<file path="config.mk">
export PLATFORM = asap7
export DESIGN_NAME = cap_mem_ctrl
export DESIGN_NICKNAME = d
export VERILOG_FILES = /design/src/rtl/cap_mem_pkg.sv /design/src/rtl/cap_mem_arb.sv /design/src/rtl/cap_mem_ctrl.sv
export SDC_FILE = /design/constraint.sdc
export NUM_CORES = 1
export LEC_CHECK = 0
export CAP_MARGIN = 20
export CORE_MARGIN = 0.5
export CORE_UTILIZATION = 42
export CORNER = WC
export CTS_BUF_LIST = BUFx4_ASAP7_75t_R
export CTS_CLUSTER_SIZE = 20
export DETAILED_ROUTE_END_ITERATION = 8
export DONT_BUFFER_PORTS = 1
export HOLD_SLACK_MARGIN = 10.0
export PLACE_DENSITY_LB_ADDON = 0.05
export SYNTH_ARGS = -nofsm -noshare
export SYNTH_HDL_FRONTEND = slang
export SYNTH_SLANG_ARGS = --single-unit
</file>
<file path="constraint.sdc">
# times in ps, capacitances in fF
create_clock -name clk -period 960 [get_ports clk]
set_input_delay 192 -clock clk [delete_from_list [all_inputs] [get_ports clk]]
set_output_delay 192 -clock clk [all_outputs]
set_load 5 [all_outputs]
</file>
<file path="src/rtl/cap_mem_pkg.sv">
// cap_mem_pkg: shared types and constants for the capture SRAM controller.
//   cap_state_t     - capture FSM state encoding (IDLE / CAPTURE / DONE)
//   DEF_ADDR_WIDTH  - default SRAM address width (32768 words)
//   DEF_DATA_WIDTH  - default SRAM word width
//   RD_LATENCY      - cycles from read issue to read data on mem_q
package cap_mem_pkg;

    localparam int DEF_ADDR_WIDTH = 15;
    localparam int DEF_DATA_WIDTH = 36;
    localparam int RD_LATENCY     = 1;

    typedef enum logic [1:0] {
        ST_IDLE    = 2'd0,
        ST_CAPTURE = 2'd1,
        ST_DONE    = 2'd2
    } cap_state_t;

endpackage

</file>
<file path="src/rtl/cap_mem_arb.sv">
// cap_mem_arb: single SRAM port arbitration between the capture writer and
// the readout requester, plus the read-valid pipe and read-data hold.
// Ports:
//   clk, rst_n         - clock, synchronous active-low reset
//   wr_en              - capture write this cycle (already qualified by FSM)
//   wr_addr, wr_data   - capture write address / data
//   rd_req, rd_addr    - readout request / address
//   mem_q              - SRAM read data (RD_LATENCY after issue)
//   rd_gnt             - read issued to SRAM this cycle
//   rd_vld, rd_data    - returned read data and its valid
//   mem_ceb, mem_web   - SRAM chip / write enable, active low
//   mem_a, mem_d       - SRAM address / write data (hold when idle)
module cap_mem_arb
    import cap_mem_pkg::*;
#(
    parameter int ADDR_WIDTH = DEF_ADDR_WIDTH,
    parameter int DATA_WIDTH = DEF_DATA_WIDTH
) (
    input  logic                  clk,
    input  logic                  rst_n,
    input  logic                  wr_en,
    input  logic [ADDR_WIDTH-1:0] wr_addr,
    input  logic [DATA_WIDTH-1:0] wr_data,
    input  logic                  rd_req,
    input  logic [ADDR_WIDTH-1:0] rd_addr,
    input  logic [DATA_WIDTH-1:0] mem_q,
    output logic                  rd_gnt,
    output logic                  rd_vld,
    output logic [DATA_WIDTH-1:0] rd_data,
    output logic                  mem_ceb,
    output logic                  mem_web,
    output logic [ADDR_WIDTH-1:0] mem_a,
    output logic [DATA_WIDTH-1:0] mem_d
);

    logic [RD_LATENCY-1:0] vld_pipe;
    logic [ADDR_WIDTH-1:0] a_hold;
    logic [DATA_WIDTH-1:0] d_hold;
    logic [DATA_WIDTH-1:0] q_hold;

    // Writes win; no SRAM access is started while reset is asserted so the
    // macro sees a quiet port during the reset cycle.
    assign rd_gnt = rd_req & ~wr_en & rst_n;

    always_comb begin
        mem_ceb = 1'b1;
        mem_web = 1'b1;
        mem_a   = a_hold;
        mem_d   = d_hold;
        if (wr_en && rst_n) begin
            mem_ceb = 1'b0;
            mem_web = 1'b0;
            mem_a   = wr_addr;
            mem_d   = wr_data;
        end else if (rd_gnt) begin
            mem_ceb = 1'b0;
            mem_a   = rd_addr;
        end
    end

    assign rd_vld  = vld_pipe[RD_LATENCY-1];
    // mem_q is only meaningful in the valid cycle; otherwise show the last
    // returned word.
    assign rd_data = rd_vld ? mem_q : q_hold;

    always_ff @(posedge clk) begin
        if (!rst_n) begin
            vld_pipe <= '0;
            a_hold   <= '0;
            d_hold   <= '0;
            q_hold   <= '0;
        end else begin
            vld_pipe <= (vld_pipe << 1) | RD_LATENCY'(rd_gnt);
            if (!mem_ceb) a_hold <= mem_a;
            if (!mem_web) d_hold <= mem_d;
            if (rd_vld)   q_hold <= mem_q;
        end
    end

endmodule

</file>
<file path="src/rtl/cap_mem_ctrl.sv">
// cap_mem_ctrl: capture sequencer for the single-port capture SRAM.
// Streams capture words into incrementing addresses and shares the SRAM
// port with a readout requester (writes have priority).
// Build option: CAP_MEM_RING_EN - continuous ring capture with cap_stop,
//   wrapped and last_ptr ports; otherwise length-terminated capture only.
// Ports:
//   clk, rst_n                 - clock, synchronous active-low reset
//   cap_start, cap_len         - start pulse and word count (0 = ignored)
//   wr_valid, wr_data, wr_ready- capture word stream
//   cap_busy, cap_done, wr_cnt - capture status
//   rd_req, rd_addr, rd_gnt    - readout request / grant
//   rd_vld, rd_data            - readout return
//   mem_ceb, mem_web, mem_a, mem_d, mem_q - SRAM wrapper pins
//
// state     | meaning
// ST_IDLE   | no capture since reset
// ST_CAPTURE| accepting capture words, wr_ready high
// ST_DONE   | capture finished, results held until next cap_start
module cap_mem_ctrl
    import cap_mem_pkg::*;
#(
    parameter int ADDR_WIDTH = DEF_ADDR_WIDTH,
    parameter int DATA_WIDTH = DEF_DATA_WIDTH
) (
    input  logic                  clk,
    input  logic                  rst_n,
    input  logic                  cap_start,
    input  logic [ADDR_WIDTH:0]   cap_len,
    input  logic                  wr_valid,
    input  logic [DATA_WIDTH-1:0] wr_data,
    output logic                  wr_ready,
    output logic                  cap_busy,
    output logic                  cap_done,
    output logic [ADDR_WIDTH:0]   wr_cnt,
`ifdef CAP_MEM_RING_EN
    input  logic                  cap_stop,
    output logic                  wrapped,
    output logic [ADDR_WIDTH-1:0] last_ptr,
`endif
    input  logic                  rd_req,
    input  logic [ADDR_WIDTH-1:0] rd_addr,
    output logic                  rd_gnt,
    output logic                  rd_vld,
    output logic [DATA_WIDTH-1:0] rd_data,
    output logic                  mem_ceb,
    output logic                  mem_web,
    output logic [ADDR_WIDTH-1:0] mem_a,
    output logic [DATA_WIDTH-1:0] mem_d,
    input  logic [DATA_WIDTH-1:0] mem_q
);

    localparam logic [ADDR_WIDTH:0] DEPTH = {1'b1, {ADDR_WIDTH{1'b0}}};

    cap_state_t            state, state_nxt;
    logic [ADDR_WIDTH-1:0] wr_ptr;
    logic [ADDR_WIDTH:0]   wr_cnt_inc;
    logic                  start_ok;
    logic                  wr_en;
`ifndef CAP_MEM_RING_EN
    logic [ADDR_WIDTH:0]   len_q;
`endif

    assign start_ok   = cap_start & (cap_len != '0) & (state != ST_CAPTURE);
    assign wr_en      = (state == ST_CAPTURE) & wr_valid;
    assign wr_cnt_inc = wr_cnt + 1'b1;

    always_ff @(posedge clk) begin
        if (!rst_n) state <= ST_IDLE;
        else        state <= state_nxt;
    end

    always_comb begin
        state_nxt = state;
        cap_busy  = 1'b0;
        cap_done  = 1'b0;
        wr_ready  = 1'b0;
        case (state)
            ST_IDLE: begin
                if (start_ok) state_nxt = ST_CAPTURE;
            end
            ST_CAPTURE: begin
                cap_busy = 1'b1;
                wr_ready = 1'b1;
`ifdef CAP_MEM_RING_EN
                if (cap_stop) state_nxt = ST_DONE;
`else
                if (wr_en && (wr_cnt_inc == len_q)) state_nxt = ST_DONE;
`endif
            end
            ST_DONE: begin
                cap_done = 1'b1;
                if (start_ok) state_nxt = ST_CAPTURE;
            end
            default: state_nxt = ST_IDLE;
        endcase
    end

    always_ff @(posedge clk) begin
        if (!rst_n) begin
            wr_ptr   <= '0;
            wr_cnt   <= '0;
`ifdef CAP_MEM_RING_EN
            wrapped  <= 1'b0;
            last_ptr <= '0;
`else
            len_q    <= '0;
`endif
        end else if (start_ok) begin
            wr_ptr   <= '0;
            wr_cnt   <= '0;
`ifdef CAP_MEM_RING_EN
            wrapped  <= 1'b0;
`else
            len_q    <= (cap_len > DEPTH) ? DEPTH : cap_len;
`endif
        end else if (wr_en) begin
            // Pointer wraps naturally modulo depth.
            wr_ptr <= wr_ptr + 1'b1;
`ifdef CAP_MEM_RING_EN
            if (wr_cnt != DEPTH) wr_cnt <= wr_cnt_inc;
            if (&wr_ptr)         wrapped <= 1'b1;
            last_ptr <= wr_ptr;
`else
            wr_cnt <= wr_cnt_inc;
`endif
        end
    end

    cap_mem_arb #(
        .ADDR_WIDTH(ADDR_WIDTH),
        .DATA_WIDTH(DATA_WIDTH)
    ) u_arb (
        .clk     (clk),
        .rst_n   (rst_n),
        .wr_en   (wr_en),
        .wr_addr (wr_ptr),
        .wr_data (wr_data),
        .rd_req  (rd_req),
        .rd_addr (rd_addr),
        .mem_q   (mem_q),
        .rd_gnt  (rd_gnt),
        .rd_vld  (rd_vld),
        .rd_data (rd_data),
        .mem_ceb (mem_ceb),
        .mem_web (mem_web),
        .mem_a   (mem_a),
        .mem_d   (mem_d)
    );

endmodule

</file>
==> impl_metrics.ini, run 1 <==
[clock_network]
ctsHoldBuffers = 0
path_clk_slew_ps = 35
cts_tree = done
cts_setup_buffers = 0
clkSinkCount = 137
cts-htree-levels = 4
clk_path_buf_depth = 2
post_cts_resized = 0
cts_made_buffers = 17
clock_latency_ps = 110
clock_tree.root_cell = BUFx4

[route]
wl_per_cell_um = 2.26
wl_mm = 1.80
wl_m3_um = 786
firstDrtPassIters = 3
wl_m4_um = 196
num_vias = 5858
viasPerCell = 7.38
m2Wirelength_um = 716
drc = 0
drtIter0Drc = 93
drtAntennaViolNets = 0

[synth]
yosysSeqAreaShare = 0.420
synth_xor_xnor_area_share = 0.0523
synth-compound-area-share = 0.207
ys_top_cells_by_count = DFFHQNx1 (137), NAND2x1 (91), AND2x2 (87)
synth.area.top_cells = DFFHQNx1 (42%), NAND2x1 (8.4%), AND2x2 (8.0%)
yosys.area_share.simple = 0.256
async_reset_ff_frac = 0
synthesis.area_sq_um = 95.1
postSynthCellCount = 699
ys_types = 30
syn_nets = 807
ys_warn_count = 1
synth_comb_area_leader = simple AND/OR/NAND/NOR gates
synthFlopType = DFFHQNx1
synth_top_cell_by_area = DFFHQNx1
synthAdderAreaFrac = 0
ys_ff_latch = 137
yosys.area.top_type_share = 0.420
avgSynthCellArea_sq_um = 0.136
synth.most_common_cell = DFFHQNx1

[timing]
min_period_ps = 800
max_slew.worst_pin.slew_ps = 242
fin_setup_tns_ps = 0
hold_violations = 0
fin_crit_sh = 0.833
fmax_mhz = 1250
rsz0062_at_grt = no
worst_clock_skew_ps = 9.39
relSlewSlack = 0.245
setup_viol = 0
final_max_slew_viol_count = 0

[worst_setup_path]
critical-path-top-delay-family = simple AND/OR/NAND/NOR gates
crit_type = register to output pin
critPathSlowestCell = DFFHQNx1
cp_cell_sequence = INVx1, AND3x1, NAND2x1, BUFx5, NAND2x1, OA21x2
required_ps = 768
cpMostUsedCell = NAND2x1
cp-end-kind = output pin
crit_path_max_incr_delay_ps = 105
path_buf_inv = 2
reg2reg_from = wr_cnt[0]
crit_path_max_fanout = 71
ff2ff_setup_slack_ps = 376
r2r_end = state[0]
critPathLaunchType = register
worstPathArrival_ps = 608
reg2regPathDepth = 6

[final_layout]
syn_to_final_growth_pct = 2.73
multi_input_area_sq_um = 49.0
fin_area_sq_um = 97.7
fillers = 1077
drive_gt1_frac = 0.313
ff_latch_area_sq_um = 39.9
diodes = 0
layout.nets = 781

[min_path]
min-delay-start = rd_req
holdPathEnd = u_arb.rd_vld
hold_path.class = input port to register
hold_depth = 1

[grt]
grt_util_all_layers = 0.0828
overflow = 0
grt_pass1_vias = 5481
grt_start_max_net_pins = 100
grt_pass1_wl_mm = 2.76

[pwr]
power_leakage_nw = 1210
worst_ir_drop_vdd_uv = 926
finalPower_uw = 273
power-per-cell-area_mw_per_mm2 = 2800

[floorplanning]
rows = 55
die_area_sq_um = 258
coreArea_sq_um = 222
pin_count = 218
die_h_um = 16.0
die_x_um = 16.0
start_util = 0.428

[job]
cap_violations = 0

[placement]
gp_congestion = 0.546
port-buffer-count = 0
placed_cell_area_sq_um = 94.9
dp_hpwl_mm = 1.31

[run_status]
status = finished clean
[cell type report]
type | instances | area share
clock buffer | 18 | 0.0188
sequential | 137 | 0.409
clock inverter | 12 | 0.00985
tap | 110 | 0.0328
multi-input combinational | 460 | 0.501
timing repair buffer | 6 | 0.00522
inverter | 51 | 0.0233
[power by group]
part	internal, mW	switching (mW)
Combinational	0.0162	0.0326
Clock	0.0307	0.0484
Sequential	0.141	0.00360
Total	0.188	0.0846
[cells by family after synthesis]
kind of cell / after synthesis
simple gates: 271
compound gates: 158
flops: 137
buf+inv: 102
xor+xnor: 31
[state kept, by name, indices dropped and copies added, names as in the netlist]
register and count:
u_arb.rd_vld 1, wr_cnt 16, wr_ptr 15, u_arb.d_hold 36, u_arb.q_hold 36, len_q 16
state 2, u_arb.a_hold 15
[metrics by stage]
stage          worst slack, ps  hold slack [ps]  std cells   util
2_1_floorplan              285             88.1        699      -
3_3_place_gp               255             90.8        764  0.427
3_5_place_dp               243             90.7        764  0.427
4_1_cts                    171             75.6        794  0.440
5_1_grt                    132             69.7        794  0.440
6_report                   160             81.1        794  0.440
[worst register-to-register path, delay by kind of cell, from the launching register on]
family | cells | stage delay (ps)
simple gates | 4 | 348
flops | 1 | 125
compound gates | 2 | 107
[layer usage]
metal / up-vias / part of all wire / GRT usage
M1: 2302 / - / -
M2: 3051 / 0.40 / 0.188
M3: 373 / 0.44 / 0.148
M4: 132 / 0.11 / 0.0428
M5: 0 / 0.055 / 0.0304
M6: 0 / 0 / 0
M7: - / 0 / 0
[worst max-delay path by stage]
stage	from	end	slack, ps	cells after the start
after floorplan	wr_valid	mem_a[0]	285	7
after global placement	wr_valid	mem_d[18]	255	5
after detailed placement	wr_valid	mem_d[12]	243	5
after CTS	state[0]	mem_d[12]	171	6
after global routing	state[0]	mem_d[21]	132	6
final	state[0]	mem_d[25]	160	6
[cells in the final DEF, fill, tap and decap left out, types with 2 or more instances in the layout]
cell type | Yosys | layout
OR5x1 | 10 | 10
OR3x1 | 17 | 17
INVx1 | 51 | 50
AND2x2 | 87 | 87
INVx2 | 0 | 2
INVx4 | 0 | 4
OR2x2 | 10 | 10
AO22x1 | 12 | 12
AOI211x1 | 17 | 17
AO32x1 | 16 | 16
OA31x2 | 2 | 2
OA21x2 | 41 | 41
XNOR2x2 | 19 | 19
NAND2x1 | 91 | 91
XOR2x2 | 12 | 12
AOI22x1 | 17 | 17
NOR2x1 | 9 | 9
OA211x2 | 4 | 4
OAI21x1 | 45 | 45
OR4x1 | 11 | 11
AOI21x1 | 3 | 3
BUFx2 | 46 | 3
BUFx4 | 0 | 18
INVx3 | 0 | 5
BUFx3 | 2 | 2
DFFHQNx1 | 137 | 137
AND3x1 | 31 | 31
Power figures use the tool's default switching activity.
==> run 2, diff against run 1 <==
==> constraint.sdc (replaced) <==
# times in ps, capacitances in fF
create_clock -name clk -period 820 [get_ports clk]
set_input_delay 164 -clock clk [delete_from_list [all_inputs] [get_ports clk]]
set_output_delay 164 -clock clk [all_outputs]
set_load 5 [all_outputs]
==> impl_metrics.ini, run 2 (same netlist as run 1, synthesis figures left out) <==
[run_status]
status = finished clean

[worst_setup_path]
path_buf_inv = 2
cp_cell_sequence = INVx1, AND3x1, NAND2x1, BUFx6f, NAND2x1, OA21x2
crit_path_max_fanout = 73
ff2ff_setup_slack_ps = 236
crit_path_start = state[0]
crit_type = register to output pin
critPathSlowestCell = DFFHQNx1
r2r_end = state[0]
cpMostUsedCell = NAND2x1
critical-path-top-delay-family = simple AND/OR/NAND/NOR gates
worstPathArrival_ps = 586
reg2reg_from = wr_cnt[2]
required_ps = 656
cp-end-kind = output pin
crit_path_max_incr_delay_ps = 109
critPathLaunchType = register
reg2regPathDepth = 6

[min_path]
min-delay-start = rd_req
holdPathEnd = u_arb.rd_vld
hold_depth = 1
hold_path.class = input port to register

[timing]
fmax_mhz = 1330
fin_crit_sh = 0.915
final_max_slew_viol_count = 0
min_period_ps = 750
rsz0062_at_grt = no
max_slew.worst_pin.slew_ps = 217
worst_clock_skew_ps = 8.98
relSlewSlack = 0.323
setup_viol = 0
holdWs_ps = 49.2
hold_violations = 0
fin_setup_tns_ps = 0

[route]
drtAntennaViolNets = 0
drtIter0Drc = 102
drc = 0
wl_m3_um = 798
firstDrtPassIters = 2
wl_mm = 1.80
wl_m4_um = 183
viasPerCell = 7.40
wl_per_cell_um = 2.26
num_vias = 5897
m2Wirelength_um = 726

[final_layout]
final_common_cell = DFFHQNx1
drive_gt1_frac = 0.316
fin_area_sq_um = 99.1
multi_input_area_sq_um = 49.0
layout.nets = 782
syn_to_final_growth_pct = 4.17
final_cell_mix = DFFHQNx1 (137), NAND2x1 (91), AND2x2 (87), INVx1 (50), OAI21x1 (45)
top_regs = u_arb.d_hold: 36 flops, u_arb.q_hold: 36 flops
ff_latch_area_sq_um = 39.9
fillers = 1080
diodes = 0

[floorplanning]
die_x_um = 16.0
die_area_sq_um = 258
pin_count = 218
start_util = 0.428
coreArea_sq_um = 222
rows = 55
die_h_um = 16.0

[grt]
grt_pass1_vias = 5420
overflow = 0
grt_util_all_layers = 0.0829
grt_start_max_net_pins = 100
grt_pass1_wl_mm = 2.75

[clock_network]
clock_latency_ps = 112
cts-htree-levels = 4
ctsHoldBuffers = 0
cts_made_buffers = 17
clkSinkCount = 137
post_cts_resized = 0
path_clk_slew_ps = 38
cts_tree = done
clk_path_buf_depth = 2
clock_tree.root_cell = BUFx4
cts_setup_buffers = 0

[pwr]
worst_ir_drop_vdd_uv = 1110
power_leakage_nw = 1220
power-per-cell-area_mw_per_mm2 = 3340

[placement]
gp_congestion = 0.553
dp_hpwl_mm = 1.31
placed_cell_area_sq_um = 95.0
port-buffer-count = 0

[job]
cap_violations = 0
[run 2: cell types whose count changed in the layout (fill, tap and decap cells not counted), sizes merged]
cell,change
CKINVDC,+4
INV,-2
BUF,+1
[run 2: layout make-up]
type | count | area share
Multi-Input combinational cell | 460 | 0.494
Sequential cell | 137 | 0.403
Tap cell | 110 | 0.0324
Inverter | 51 | 0.0230
Clock inverter | 14 | 0.0225
Clock buffer | 18 | 0.0185
Timing Repair Buffer | 7 | 0.00618
[run 2: metrics by stage]
step,instances,power [mW],setup slack (ps),util
after floorplan,699,0.233,201,-
after global routing,797,0.341,43.6,0.446
final,797,0.331,69.8,0.446
after global placement,765,0.234,185,0.428
after CTS,797,0.334,84.2,0.446
after detailed placement,765,0.234,180,0.428
[run 2: per-layer routing]
layer,vias up,GRT usage,part of all wire
M1,2306,-,-
M2,3066,0.195,0.40
M3,385,0.149,0.44
M4,140,0.0363,0.10
M5,0,0.0292,0.049
M6,0,0,0
M7,-,0,0
[run 2: how the worst max path moves through the flow]
stage / cells past startpoint / slack, ps / endpoint
after global routing: 6 / 44 / mem_d[28]
after global placement: 7 / 185 / len_q[8]
after floorplan: 7 / 201 / mem_a[0]
after CTS: 6 / 84 / mem_d[28]
final: 6 / 70 / mem_d[28]
after detailed placement: 7 / 180 / len_q[2]
[run 2: power breakdown]
part           switching (mW)  internal, mW  total (mW)
logic                  0.0381        0.0190      0.0579
registers             0.00421         0.165       0.169
clock network          0.0644        0.0393       0.104
==> run 3, diff against run 2 <==
--- a/config.mk
+++ b/config.mk
@@ -14,7 +14,7 @@
 export DETAILED_ROUTE_END_ITERATION = 8
 export DONT_BUFFER_PORTS = 1
 export HOLD_SLACK_MARGIN = 10.0
-export PLACE_DENSITY_LB_ADDON = 0.05
+export PLACE_DENSITY = 0.68
 export SYNTH_ARGS = -nofsm -noshare
 export SYNTH_HDL_FRONTEND = slang
 export SYNTH_SLANG_ARGS = --single-unit
==> impl_metrics.ini, run 3 (same netlist as run 1, synthesis figures left out) <==
[worst_setup_path]
cp-end-kind = output pin
cp_cell_sequence = INVx1, AND3x1, NAND2x1, BUFx6f, NAND2x1, OA21x2
required_ps = 656
critPathSlowestCell = DFFHQNx1
crit_type = register to output pin
crit_path_max_incr_delay_ps = 107
critPathLaunchType = register
critical-path-top-delay-family = simple AND/OR/NAND/NOR gates
crit_path_max_fanout = 49
worstPathArrival_ps = 551
cpMostUsedCell = NAND2x1
path_buf_inv = 2

[timing]
relSlewSlack = 0.165
max_slew.worst_pin.slew_ps = 267
final_max_slew_viol_count = 0
fmax_mhz = 1400
fin_setup_tns_ps = 0
min_period_ps = 715
worst_clock_skew_ps = 9.25
setup_viol = 0
hold_violations = 0
fin_crit_sh = 0.872
rsz0062_at_grt = no

[route]
drc = 0
drtIter0Drc = 91
viasPerCell = 7.40
drtAntennaViolNets = 0
wl_mm = 1.79
num_vias = 5913
wl_m4_um = 203
wl_m3_um = 825
m2Wirelength_um = 681
wl_per_cell_um = 2.24
firstDrtPassIters = 4

[pwr]
p_switching_uw = 112
power_leakage_nw = 1230
worst_ir_drop_vdd_uv = 1200
p_clk_frac = 0.324
power-per-cell-area_mw_per_mm2 = 3370
switching_share = 0.333
p_int_uw = 223
pwr-share-comb = 0.173
seq_power_share = 0.503

[final_layout]
layout.nets = 784
final_cell_mix = DFFHQNx1 (137), NAND2x1 (91), AND2x2 (87), INVx1 (50), OAI21x1 (45)
multi_input_area_sq_um = 49.0
post-route-util = 0.449
fillers = 1057
diodes = 0
syn_to_final_growth_pct = 4.90
ff_latch_area_sq_um = 39.9
drive_gt1_frac = 0.318
final_common_cell = DFFHQNx1
top_regs = u_arb.d_hold: 36 flops, u_arb.q_hold: 36 flops

[grt]
grt_pass1_wl_mm = 2.78
grt_util_all_layers = 0.0824
overflow = 0
grt_start_max_net_pins = 100
grt_pass1_vias = 5550

[min_path]
hold_path.class = input port to register

[placement]
port-buffer-count = 0
dp_hpwl_mm = 1.33
gp_congestion = 0.538

[job]
cap_violations = 0

[clock_network]
clk_path_buf_depth = 2
ctsHoldBuffers = 0
cts_setup_buffers = 0
clock_tree.root_cell = BUFx4
cts-htree-levels = 4
clkSinkCount = 137
cts_made_buffers = 17
post_cts_resized = 0
clock_latency_ps = 113
cts_tree = done
path_clk_slew_ps = 41

[floorplanning]
rows = 55
die_x_um = 16.0
coreArea_sq_um = 222
die_area_sq_um = 258
start_util = 0.428
pin_count = 218
die_h_um = 16.0

[run_status]
status = finished clean
run 3: area by class of cell:
type | count | area share
clock inverters | 15 | 0.0288
multi-input cells | 460 | 0.491
inverters | 51 | 0.0228
clock buffers | 17 | 0.0174
well taps | 110 | 0.0321
flip-flops and latches | 137 | 0.400
repair buffers | 9 | 0.00774
run 3: per-stage QoR:
step	hold slack (ps)	std cells	total power, mW	cell area, sq um	setup WS (ps)
5_1_grt	36.3	799	0.345	99.8	69.1
3_5_place_dp	90.9	767	0.234	95.2	202
2_1_floorplan	88.1	699	0.233	95.1	201
3_3_place_gp	90.8	767	0.233	95.2	204
4_1_cts	43.7	799	0.338	99.8	98.7
6_report	47.7	799	0.336	99.8	105
run 3: metal layers:
layer | GRT usage | vias up | part of all wire
M1 | - | 2310 | -
M2 | 0.188 | 3067 | 0.38
M3 | 0.152 | 414 | 0.46
M4 | 0.0381 | 120 | 0.11
M5 | 0.0284 | 2 | 0.046
M6 | 0 | 0 | 0
M7 | 0 | - | 0
run 3: power by group through the flow:
stage,Clock [mW],Combinational (mW),Sequential (mW)
2_1_floorplan,0,0.0576,0.175
3_3_place_gp,0,0.0578,0.176
3_5_place_dp,0,0.0583,0.176
4_1_cts,0.110,0.0585,0.169
5_1_grt,0.115,0.0604,0.169
6_report,0.109,0.0582,0.169
run 3: worst paths after layout:
kind | start | to | slack [ps] | depth (start not counted)
setup / recovery | state[0] | mem_d[17] | 105 | 6
hold / removal | rd_req | u_arb.rd_vld | 48 | 1
setup reg to reg | wr_cnt[2] | state[0] | 239 | 6
hold reg to reg | u_arb.a_hold[11] | u_arb.a_hold[11] | 91 | 1
